### src/rtl/sdram_port_arbiter.sv
// rtl/sdram_port_arbiter.sv - two-port round-robin front end for an SDRAM driver
// Holds off new grants ahead of each refresh and bounds every driver handshake with a timeout.
module sdram_port_arbiter #(
    parameter int REFRESH_INTERVAL = 1116,
    parameter int GUARD            = 32,
    parameter int TIMEOUT          = 255
) (
    input  logic        SDRAM_CLK_IN,
    input  logic        reset,
    input  logic        a_req,
    input  logic        b_req,
    input  logic        a_we,
    input  logic        b_we,
    input  logic [12:0] a_addr,
    input  logic [12:0] b_addr,
    input  logic [1:0]  a_bank,
    input  logic [1:0]  b_bank,
    output logic        a_grant,
    output logic        b_grant,
    output logic        a_done,
    output logic        b_done,
    output logic        start_write,
    output logic        start_read,
    output logic [12:0] ADDR,
    output logic [1:0]  BANK,
    input  logic        process_flg,
    output logic        refresh_due,
    output logic        timeout_err
);

    localparam int RW = $clog2(REFRESH_INTERVAL) + 1;
    localparam int TW = $clog2(TIMEOUT) + 1;

    localparam logic [1:0] S_IDLE      = 2'd0;
    localparam logic [1:0] S_ISSUE     = 2'd1;
    localparam logic [1:0] S_WAIT_BUSY = 2'd2;
    localparam logic [1:0] S_WAIT_IDLE = 2'd3;

    logic [1:0]    state_q, state_d;
    logic          owner_q, owner_d;      // 1 = port B owns the transaction
    logic          we_q, we_d;
    logic [12:0]   addr_q, addr_d;
    logic [1:0]    bank_q, bank_d;
    logic          last_b_q, last_b_d;    // 1 = port B was served last
    logic          a_done_q, a_done_d;
    logic          b_done_q, b_done_d;
    logic [RW-1:0] ref_q, ref_d;
    logic [TW-1:0] tmo_q, tmo_d;
    logic          err_q, err_d;

    logic          a_win, b_win, finish, tmo_hit, strobe_on;
    logic [TW-1:0] tmo_inc;

    assign refresh_due = (ref_q >= RW'(REFRESH_INTERVAL - GUARD));
    assign a_win       = a_req & (~b_req | last_b_q);
    assign b_win       = b_req & ~a_win;
    assign tmo_inc     = tmo_q + TW'(1);
    assign tmo_hit     = (tmo_inc == TW'(TIMEOUT));

    always_comb begin
        state_d  = state_q;
        owner_d  = owner_q;
        we_d     = we_q;
        addr_d   = addr_q;
        bank_d   = bank_q;
        last_b_d = last_b_q;
        tmo_d    = tmo_q;
        err_d    = err_q;
        a_done_d = 1'b0;
        b_done_d = 1'b0;
        finish   = 1'b0;
        ref_d    = (ref_q == RW'(REFRESH_INTERVAL - 1)) ? '0 : ref_q + RW'(1);

        case (state_q)
            S_IDLE: begin
                if ((a_req || b_req) && !process_flg && !refresh_due) begin
                    state_d = S_ISSUE;
                    owner_d = b_win;
                    we_d    = b_win ? b_we   : a_we;
                    addr_d  = b_win ? b_addr : a_addr;
                    bank_d  = b_win ? b_bank : a_bank;
                end
            end
            S_ISSUE: begin
                state_d = S_WAIT_BUSY;
                tmo_d   = '0;
            end
            S_WAIT_BUSY: begin
                if (process_flg) begin
                    state_d = S_WAIT_IDLE;
                    tmo_d   = '0;
                end else if (tmo_hit) begin
                    err_d  = 1'b1;
                    finish = 1'b1;
                end else begin
                    tmo_d = tmo_inc;
                end
            end
            S_WAIT_IDLE: begin
                if (!process_flg) begin
                    finish = 1'b1;
                end else if (tmo_hit) begin
                    err_d  = 1'b1;
                    finish = 1'b1;
                end else begin
                    tmo_d = tmo_inc;
                end
            end
            default: state_d = S_IDLE;
        endcase

        // Normal completion and timeout abort both release the owner the same way.
        if (finish) begin
            state_d  = S_IDLE;
            tmo_d    = '0;
            a_done_d = ~owner_q;
            b_done_d = owner_q;
            last_b_d = owner_q;
        end
    end

    always_ff @(posedge SDRAM_CLK_IN) begin
        if (reset) begin
            state_q  <= S_IDLE;
            owner_q  <= 1'b0;
            we_q     <= 1'b0;
            addr_q   <= '0;
            bank_q   <= '0;
            last_b_q <= 1'b1;
            a_done_q <= 1'b0;
            b_done_q <= 1'b0;
            ref_q    <= '0;
            tmo_q    <= '0;
            err_q    <= 1'b0;
        end else begin
            state_q  <= state_d;
            owner_q  <= owner_d;
            we_q     <= we_d;
            addr_q   <= addr_d;
            bank_q   <= bank_d;
            last_b_q <= last_b_d;
            a_done_q <= a_done_d;
            b_done_q <= b_done_d;
            ref_q    <= ref_d;
            tmo_q    <= tmo_d;
            err_q    <= err_d;
        end
    end

    // Strobe stays low until the driver acknowledges, so a slower driver clock cannot miss it.
    assign strobe_on   = (state_q == S_ISSUE) || (state_q == S_WAIT_BUSY);
    assign start_write = ~(strobe_on & we_q);
    assign start_read  = ~(strobe_on & ~we_q);
    assign a_grant     = (state_q == S_ISSUE) & ~owner_q;
    assign b_grant     = (state_q == S_ISSUE) & owner_q;
    assign a_done      = a_done_q;
    assign b_done      = b_done_q;
    assign ADDR        = addr_q;
    assign BANK        = bank_q;
    assign timeout_err = err_q;

endmodule

### config.mk
export PLATFORM = ihp-sg13g2
export DESIGN_NAME = sdram_port_arbiter
export DESIGN_NICKNAME = d
export VERILOG_FILES = /design/src/rtl/sdram_port_arbiter.sv
export SDC_FILE = /design/constraint.sdc
export NUM_CORES = 1
export LEC_CHECK = 0
export ABC_AREA = 1
export BUFFER_PORTS_ARGS = -buffer_cell sg13g2_buf_2
export CORE_ASPECT_RATIO = 1.1
export CORE_MARGIN = 20
export CORE_UTILIZATION = 50
export CTS_CLUSTER_SIZE = 8
export DETAILED_ROUTE_END_ITERATION = 12
export PLACE_DENSITY = 0.75
export SYNTH_ARGS = -nofsm -noshare
export SYNTH_HDL_FRONTEND = slang
export SYNTH_SLANG_ARGS = --single-unit
### constraint.sdc
create_clock -name SDRAM_CLK_IN -period 1.8 [get_ports SDRAM_CLK_IN]
set_input_delay 0 -clock SDRAM_CLK_IN [delete_from_list [all_inputs] [get_ports SDRAM_CLK_IN]]
set_output_delay 0 -clock SDRAM_CLK_IN [all_outputs]
set_load 0.1 [all_outputs]
# Yosys cells after proc, flatten, opt, wreduce, memory -nomap -nowiden
# Cells that the tools add are included.
[classes]
n_addsub = 2
order_cmp = 1
n_eq_ne = 9
mux = 18
bitwise = 14
n_reduce_logical = 17
[op_table]
columns = ["cell", "n"]
rows = [
  ["$mux W9", 3],
  ["$pmux W9 S3", 1],
  ["$mux W13", 1],
  ["$add A12 B1 Y12 const B", 1],
  ["$eq A12 B11 Y1 const B", 1],
  ["$ge A12 B11 Y1 const B", 1],
  ["$add A9 B1 Y9 const B", 1],
  ["$eq A9 B8 Y1 const B", 1],
  ["$ne A2 B2 Y1 const B", 4],
  ["$mux W1", 7],
  ["$not A1 Y1", 7],
  ["$and A1 B1 Y1", 6],
  ["$mux W2", 3],
  ["$pmux W2 S3", 1],
  ["$reduce_and A3 Y1", 2],
  ["$reduce_bool A3 Y1", 2],
  ["$reduce_or A2 Y1", 3],
  ["$eq A2 B2 Y1 const B", 2],
  ["$pmux W1 S2", 2],
  ["$reduce_and A2 Y1", 2],
  ["$eq A2 B1 Y1 const B", 1],
  ["$logic_and A1 B1 Y1", 2],
  ["$logic_not A1 Y1", 2],
  ["$logic_not A2 Y1", 1],
  ["other kinds (3)", 4],
]
[totals]
reg_bits = 44
in_bits = 37
output_inout_bits = 23
wordCells = 72

# Logic depth before layout (Yosys ltp)
# Gate-level depths: netlist (run 1).
[logic_depth]
depth_word = 7
depth_mapped = 10
depth_no_buf = 9

# Worst setup path before layout (run 1)
# Ideal clock, no wire load.
[synth_path]
path_type = "register -> register"
from = "reg ref_q[6]"
to = "reg addr_q[10], in the netlist ADDR[10]"
t_arrival_ns = 1.403
t_required_ns = 1.674
setup_slack_ns = 0.272
stages_incl_launch_ff = 10
synth_period_minus_slack_ns = 1.528
cell_sequence = "dfrbpq_1 nor2_1 nand3_1 o21ai_1 nand2_1 nor2b_1 buf_2 buf_2 o21ai_1 a21oi_1"
[synth_via]
elab_chain_cells = 4
[synth_rtl]
columns = ["item", "line_no", "rtl"]
rows = [
  ["start: declaration", "47", "logic [RW-1:0] ref_q, ref_d;"],
  ["start signal: assignment", "144", "ref_q <= ref_d;"],
  ["$ge A12 B11 Y1", "54", "assign refresh_due = (ref_q >= RW'(REFRESH_INTERVAL - GUARD));"],
  ["via refresh_due", "27", "output logic refresh_due,"],
  ["$logic_not A1 Y1", "76", "if ((a_req || b_req) && !process_flg && !refresh_due) begin"],
  ["$logic_and A1 B1 Y1", "76", ""],
  ["$reduce_and A2 Y1 (no source line)", "-", ""],
  ["end signal: assignment", "139", "addr_q <= addr_d;"],
  ["end: declaration", "42", "logic [12:0] addr_q, addr_d;"],
]
# The timed path passes the listed nets, and every way through them passes these cells.
# A chain may end at the register's enable or synchronous reset.

# Worst setup path in the final report (run 1)
[layout_path]
from = "reg tmo_q[0]"
to = "reg tmo_q[8]"
[layout_via]
elab_chain_cells = 6
elab_cells_between_ends = 11
cone_classes = "add/sub: 1; eq/ne: 1; mux: 8; reduce/logical: 1"
[layout_rtl]
columns = ["item", "line_no", "rtl"]
rows = [
  ["start: declaration", "48", "logic [TW-1:0] tmo_q, tmo_d;"],
  ["start signal: assignment", "145", "tmo_q <= tmo_d;"],
  ["$add A9 B1 Y9 *", "57", "assign tmo_inc = tmo_q + TW'(1);"],
  ["$eq A9 B8 Y1", "58", "assign tmo_hit = (tmo_inc == TW'(TIMEOUT));"],
  ["$mux W1", "92, 102", ""],
  ["$mux W1 (on tied branches)", "100, 89", ""],
  ["$pmux W1 S2", "74", "case (state_q)"],
  ["$reduce_or A2 Y1 (no source line)", "-", ""],
]
# Every way passes the cells marked *; elsewhere a longest branch is shown, timed or not. The select of a mux whose other input is x is not followed.

==> Implementation_results.wiki, run 1 <==
{| class="wikitable"
! Metric !! Value
|-
| # fillers || approximately 400
|-
| Area fraction in and, or, nand and nor cells after synthesis || 0.244
|-
| Total clock buffers created by CTS || 9
|-
| Synthesized instance count || between 200 and 300
|-
| Insertion delay to the later sink of the worst-skew pair || approximately 0.22 ns
|-
| Share of the clock period used by the worst path || 0.798
|-
| Number of well taps || 0
|-
| Leakage dissipation || 179 nW
|-
| Core outline area || about 8000 um2
|-
| Horiz. Die Dim || ~130 um
|-
| I/O pin cnt || 60
|-
| Req. time, crit path || approximately 1.9 ns
|-
| Dominant synthesized flop cell || sg13g2_dfrbpq_1
|-
| RSZ-0062 raised after global routing || no
|-
| Dominant combinational cell family by area after synthesis || simple AND/OR/NAND/NOR gates
|-
| Internal || roughly 1.7 mW
|-
| Max Clock Freq || roughly 700 MHz
|-
| Worst Tran Pin Value || between 0.3 and 0.4 ns
|-
| Cell accounting for the most synthesized area || sg13g2_dfrbpq_1
|-
| Most used standard cell by instance count after synthesis || sg13g2_dfrbpq_1
|-
| Pwr dens || between 300 and 400 nW/um2
|-
| Data arrival at the endpoint of the critical path || between 1.5 and 2 ns
|-
| Standard cell area after detailed placement || around 5000 um2
|-
| First-pass GRT wire length || approximately 12 mm
|-
| DRT iter0 DRCs || between 100 and 150
|-
| Effective utilization at floorplan || 0.528
|-
| Final wirelength || slightly below 8 mm
|-
| Switching part of the total || 0.222
|-
| Count of clock tree sinks || 44
|-
| Slew Limit Fails || 0
|-
| Max_cap viols || 0
|-
| Reg-to-reg startpoint || tmo_q[0]$_SDFFE_PP0P_
|-
| Synthesized area per cell || between 15 and 20 um2
|-
| Synthesized flop and latch total || between 40 and 50
|-
| Worst Hold Launch || b_addr[0]
|-
| Number of antenna violations at the first check in global routing || 0
|-
| Total track usage || 0.0659
|-
| Die area || approximately 17,000 um2
|-
| Worst Hold Class || in -> reg
|-
| Multiplexer fraction of the synthesized cell area || 0
|-
| Htree depth || 3
|-
| Kind of start point of the critical path || flop
|-
| Result of the run || complete, no violations
|-
| Final Skew || 0.00321 ns
|-
| Area fraction in compound gates after synthesis || 0.161
|-
| Remaining antenna violation count || 0
|-
| Share of cells above drive strength 1 || 0.215
|-
| Pin count of the biggest net entering global routing || 9
|-
| Routability cong. || around 0.56
|-
| Placed cell count || around 380
|-
| Sum of negative setup slack || 0 ns
|-
| Count of TritonRoute iterations in the first routing pass || 4
|-
| Total of endpoints with negative setup slack in the final report || 0
|-
| Crit Path Max Fanout || 7
|-
| CTS tree || done
|-
| Register Area || around 2200 um2
|-
| Count of distinct cell types in the synthesized netlist || 23
|-
| Max-fanout violation count || 0
|-
| Type of element capturing the critical path || flop
|-
| Time the final worst path needs with I/O delays and setup || 1.44 ns
|-
| Area growth from synthesis to layout || 30.5%
|-
| Vias per std cell || 5.08
|-
| Net switching power || 0.474 mW
|-
| Peak supply drop || between 3000 and 4000 uV
|-
| Start point of the critical path || tmo_q[0]$_SDFFE_PP0P_
|-
| Sequential fraction of the synthesis area || 0.521
|-
| Count of unresolved DRC violations after routing || 0
|-
| Top cells by instance count after synthesis || sg13g2_dfrbpq_1, sg13g2_a21oi_1, sg13g2_nor2_1
|-
| Number of hold violations in the final report || 0
|-
| Root buf cell || sg13g2_buf_4
|-
| Number of vias after detailed routing || approximately 2,100
|-
| Clock network fraction of total power || 0.189
|-
| Summed instance area of the synthesized netlist || 4140 um2
|-
| Count of buffers inserted at the top-level ports || just under 60
|-
| Count of antenna diodes in the layout || 0
|-
| HPWL after detailed placement || 6.07 mm
|-
| Slew headroom || 0.872
|-
| Count of yosys warnings during synthesis || 1
|-
| Combined area of the multi-input logic cells || between 1500 and 2000 um2
|-
| Final cell area excluding filler cells || roughly 5400 um2
|-
| Combinational Power Share || 0.160
|-
| Total congestion overflow || 0
|-
| Clock edge transition at the registers on the reported setup and hold paths || roughly 0.050 ns
|-
| Portion of total power attributed to sequential cells || 0.651
|-
| Area share of xor/xnor cells in the synthesized design || 0.0175
|-
| Synth top area cells || sg13g2_dfrbpq_1, sg13g2_a21oi_1, sg13g2_nor2_1
|-
| Crit Path Class || reg -> reg
|-
| Clk buf depth || 2
|-
| Post-Layout Cell Count || between 400 and 500
|-
| Total number of nets in the final design || 440
|-
| Standard-cell rows || 24
|-
| Via count of the first global-routing pass || about 2,100
|-
| Avg WL per Cell || approximately 19 um
|-
| Top-area cell type share of the netlist area || 0.521
|-
| Die Height || ~140 um
|}
-- layout make-up --
class,instances,share of cell area
clock buffers,9,0.0242
multi-input cells,192,0.323
inverters,22,0.0222
flip-flops and latches,44,0.399
repair buffers,90,0.168
tie cells,44,0.0591
clock inverters,4,0.00403
-- final timing paths --
check                           slack [ns]                     to  cells after the start
worst min-delay path                  0.02   ADDR[0]$_SDFFE_PP0P_                      4
worst max-delay path                  0.36  tmo_q[8]$_SDFFE_PP0P_                     10
worst max register to register        0.36  tmo_q[8]$_SDFFE_PP0P_                     10
worst min register to register        0.27    ref_q[0]$_SDFF_PP0_                      1
-- cells by family (layout without fill, tap and decap cells) --
| logic type | Yosys count | after routing |
|---|---|---|
| simple gates | 117 | 117 |
| compound gates | 70 | 70 |
| flops | 44 | 44 |
| xor+xnor | 5 | 5 |
| other cells | 1 | 44 |
| buf+inv | 34 | 125 |
-- cells in the final DEF (no fill, tap or decap), drive strengths merged --
cell and n:
buf 83, nor3 13, nor2b 21, nor2 37
nand2b 2, xor2 2, tiehi 44, nand4 1
dlygate4sd3 16, a21oi 46, xnor2 3, inv 26
o21ai 22, nand3 12, nand3b 2, dfrbpq 44
a22oi 2, nand2 26, nor4 3
-- critical path, stage by stage (launching register included) --
cell,delay (ns)
sg13g2_dfrbpq_1,0.25
sg13g2_nand2_2,0.09
sg13g2_nor2_2,0.10
sg13g2_nand3_1,0.15
sg13g2_xnor2_1,0.15
sg13g2_nand2_2,0.06
sg13g2_nand2_2,0.07
sg13g2_nand2_2,0.05
sg13g2_nand2_2,0.14
sg13g2_buf_1,0.19
sg13g2_a21oi_2,0.07
-- power groups by stage --
stage	combinational (mW)	clock, mW	sequential (mW)
2_1_floorplan	0.129	0	1.51
3_3_place_gp	0.314	0	1.41
3_5_place_dp	0.318	0	1.41
4_1_cts	0.340	0.423	1.39
5_1_grt	0.365	0.455	1.39
6_report	0.342	0.405	1.39
-- registers in the layout (all words and copies together), names as in the netlist, 2 cells and up --
name / cells
BANK: 2
ref_q: 12
tmo_q: 9
state_q: 2
ADDR: 13
-- repair_timing --
action | in CTS | in global routing
setup endpoints to repair | 0 | 0
setup buffers | 0 | 0
endpoints found under the hold margin | 17 | 0
hold buffers | 16 | 0
resized for setup | 0 | 0
-- per-stage QoR --
stage                      util  hold slack (ns)  setup slack (ns)  power, mW
final                     0.689           0.0218             0.363       2.14
after global routing      0.689           0.0178             0.247       2.21
after CTS                 0.689          0.00901             0.358       2.15
after detailed placement  0.636            0.148             0.378       1.73
after global placement    0.636            0.146             0.457       1.72
after floorplan               -           0.0559             0.272       1.64
-- routing by layer --
metal / track usage / wire length (um) / share of wire
Metal5: 0 / 0 / 0
Metal4: 0 / 156 / 0.020
Metal3: 0.103 / 3360 / 0.43
Metal2: 0.169 / 4360 / 0.55
Power figures use the tool's default switching activity.
==> inputs of run 2 (changes only) <==
Clock period 1.8 ns to 1.5 ns, I/O delays scaled along.
==> run 2 against run 1 <==
Effect of this change: first-iteration DRC count rose by 12%; critical path depth did not move; core utilization rose by 0.28 points; global-route usage rose by 0.24 points; worst hold slack got worse by 0.013 ns; total power rose by 21%; largest cell class unchanged.
==> Implementation_results.wiki, run 2 (same netlist as run 1, synthesis figures left out) <==
{| class="wikitable"
! Metric !! Value
|-
| Post-Layout Cell Count || about 410
|-
| Commonest non-fill, non-tap cell in the layout || sg13g2_buf_2
|-
| Kind of start point of the critical path || flop
|-
| Count of clock tree sinks || 44
|-
| Slew headroom || 0.881
|-
| Standard cell area after detailed placement || approximately 5000 um2
|-
| Cells on worst reg2reg path || 10
|-
| # fillers || approximately 400
|-
| Pwr dens || 475 nW/um2
|-
| Final cell area excluding filler cells || about 5400 um2
|-
| Share of the clock period used by the worst path || 0.896
|-
| Req. time, crit path || 1.60 ns
|-
| Area growth from synthesis to layout || 31.0%
|-
| Root buf cell || sg13g2_buf_4
|-
| Sum of negative setup slack || 0 ns
|-
| First-pass GRT wire length || 12.8 mm
|-
| Worst Hold Class || in -> reg
|-
| Vias per std cell || 5.16
|-
| Final total power || around 2.6 mW
|-
| Hold worst-path end || ADDR[12]$_SDFFE_PP0P_
|-
| Remaining antenna violation count || 0
|-
| Slew Limit Fails || 0
|-
| Crit-path slowest cell || sg13g2_dfrbpq_1
|-
| Htree depth || 3
|-
| Die Height || between 100 and 150 um
|-
| Total of endpoints with negative setup slack in the final report || 0
|-
| Count of unresolved DRC violations after routing || 0
|-
| Count of TritonRoute iterations in the first routing pass || 4
|-
| Share of cells above drive strength 1 || 0.222
|-
| Count of buffers inserted at the top-level ports || 59
|-
| Series of cell instances along the critical path || nand2_2 -> nor2_2 -> nand3_1 -> xnor2_1 -> nand2_2 -> nand2_2 -> nand2_2 -> nand2_2 -> buf_2 -> a21oi_2
|-
| Number of well taps || 0
|-
| Worst path top cell family by delay || simple AND/OR/NAND/NOR gates
|-
| Cell repeated most along the worst path || sg13g2_nand2_2
|-
| Worst hold slack || between 0.008 and 0.009 ns
|-
| Count of antenna diodes in the layout || 0
|-
| Number of hold violations in the final report || 0
|-
| Max Clock Freq || 744 MHz
|-
| Via count of the first global-routing pass || ~2,100
|-
| Final Skew || 0.00710 ns
|-
| Data arrival at the endpoint of the critical path || 1.45 ns
|-
| Number of cells on the worst hold path || 3
|-
| I/O pin cnt || 60
|-
| Reg-to-reg startpoint || tmo_q[0]$_SDFFE_PP0P_
|-
| Clock edge transition at the registers on the reported setup and hold paths || 0.05 ns
|-
| Effective utilization at floorplan || 0.528
|-
| Number of antenna violations at the first check in global routing || 0
|-
| Worst Tran Pin Value || between 0.2 and 0.3 ns
|-
| Crit Path Max Fanout || 8
|-
| Type of element capturing the critical path || flop
|-
| Clk buf depth || 2
|-
| Total track usage || 0.0683
|-
| RSZ-0062 raised after global routing || no
|-
| Largest register FFs || 13
|-
| Postcts setup bufs || 0
|-
| Pin count of the biggest net entering global routing || 9
|-
| CTS tree || done
|-
| Total clock buffers created by CTS || 9
|-
| Avg WL per Cell || 20.5 um
|-
| Post-CTS resize count || 0
|-
| Number of buffers inserted for hold repair after clock tree synthesis || 16
|-
| Total congestion overflow || 0
|-
| Register-to-Register Setup Slack || approximately 0.16 ns
|-
| HPWL after detailed placement || between 6 and 7 mm
|-
| Horiz. Die Dim || around 130 um
|-
| Reg-to-reg critical path endpoint || tmo_q[7]$_SDFFE_PP0P_
|-
| Number of vias after detailed routing || ~2,100
|-
| Result of the run || complete, no violations
|-
| Peak supply drop || around 4000 uV
|-
| Die area || between 15,000 and 20,000 um2
|-
| Max-fanout violation count || 0
|-
| Standard-cell rows || 24
|-
| Placed cell count || between 300 and 400
|-
| Worst Path Buf+Inv || 1
|-
| Highest cell delay on the worst timing path || about 0.25 ns
|-
| DRT iter0 DRCs || ~140
|-
| Total number of nets in the final design || 440
|-
| Crit Path Class || reg -> reg
|-
| Insertion delay to the later sink of the worst-skew pair || around 0.23 ns
|-
| Core outline area || 7840 um2
|-
| Max_cap viols || 0
|-
| Leakage dissipation || roughly 180 nW
|-
| Routability cong. || between 0.5 and 0.6
|-
| Time the final worst path needs with I/O delays and setup || between 1 and 1.5 ns
|-
| Most frequent cells in the layout || sg13g2_buf_2, sg13g2_dfrbpq_1, sg13g2_tiehi
|-
| Final wirelength || 8.29 mm
|-
| Worst Hold Launch || a_addr[12]
|}
==> run 2: final cells by class <==
cell class / count / area [um2] / area share
Timing Repair Buffer: 90 / 925 / 0.171
Multi-Input combinational cell: 192 / 1750 / 0.323
Clock buffer: 9 / 131 / 0.0241
Tie cell: 44 / 319 / 0.0589
Inverter: 22 / 120 / 0.0221
Clock inverter: 4 / 21.8 / 0.00401
Sequential cell: 44 / 2160 / 0.397
==> run 2: stage by stage <==
stage               setup WS, ns  utilization
floorplan                  0.184            -
CTS                        0.155        0.692
finish                     0.156        0.692
detailed placement         0.169        0.639
global route              0.0458        0.692
global placement           0.229        0.639
==> run 2: power by group <==
group / total, mW / switching (mW) / internal (mW)
Combinational: 0.419 / 0.293 / 0.126
Clock: 0.489 / 0.260 / 0.228
Sequential: 1.67 / 0.0223 / 1.65
==> run 2: worst reg2reg max path, delay by kind of cell, from the launching register on <==
kind                      cells  stage delay, ns
and+or+nand+nor               7            0.57
xor gates and xnor gates      1            0.15
DFF                           1            0.25
AOI/OAI and AO/OA             1            0.07
buffers and inverters         1            0.17
==> run 2: worst max path at each step <==
stage | start | cells after the start | to | slack [ns]
after floorplan | ref_q[6]$_SDFF_PP0_ | 9 | ADDR[10]$_SDFFE_PP0P_ | 0.18
after global placement | tmo_q[0]$_SDFFE_PP0P_ | 10 | tmo_q[0]$_SDFFE_PP0P_ | 0.23
after detailed placement | tmo_q[0]$_SDFFE_PP0P_ | 10 | tmo_q[7]$_SDFFE_PP0P_ | 0.17
after CTS | tmo_q[0]$_SDFFE_PP0P_ | 10 | tmo_q[7]$_SDFFE_PP0P_ | 0.15
after global routing | tmo_q[0]$_SDFFE_PP0P_ | 10 | tmo_q[7]$_SDFFE_PP0P_ | 0.05
final | tmo_q[0]$_SDFFE_PP0P_ | 10 | tmo_q[7]$_SDFFE_PP0P_ | 0.16
==> run 2: per-layer routing <==
layer	track usage	wire length, um
Metal2	0.183	4700
Metal3	0.101	3470
Metal4	0	122
Metal5	0	0
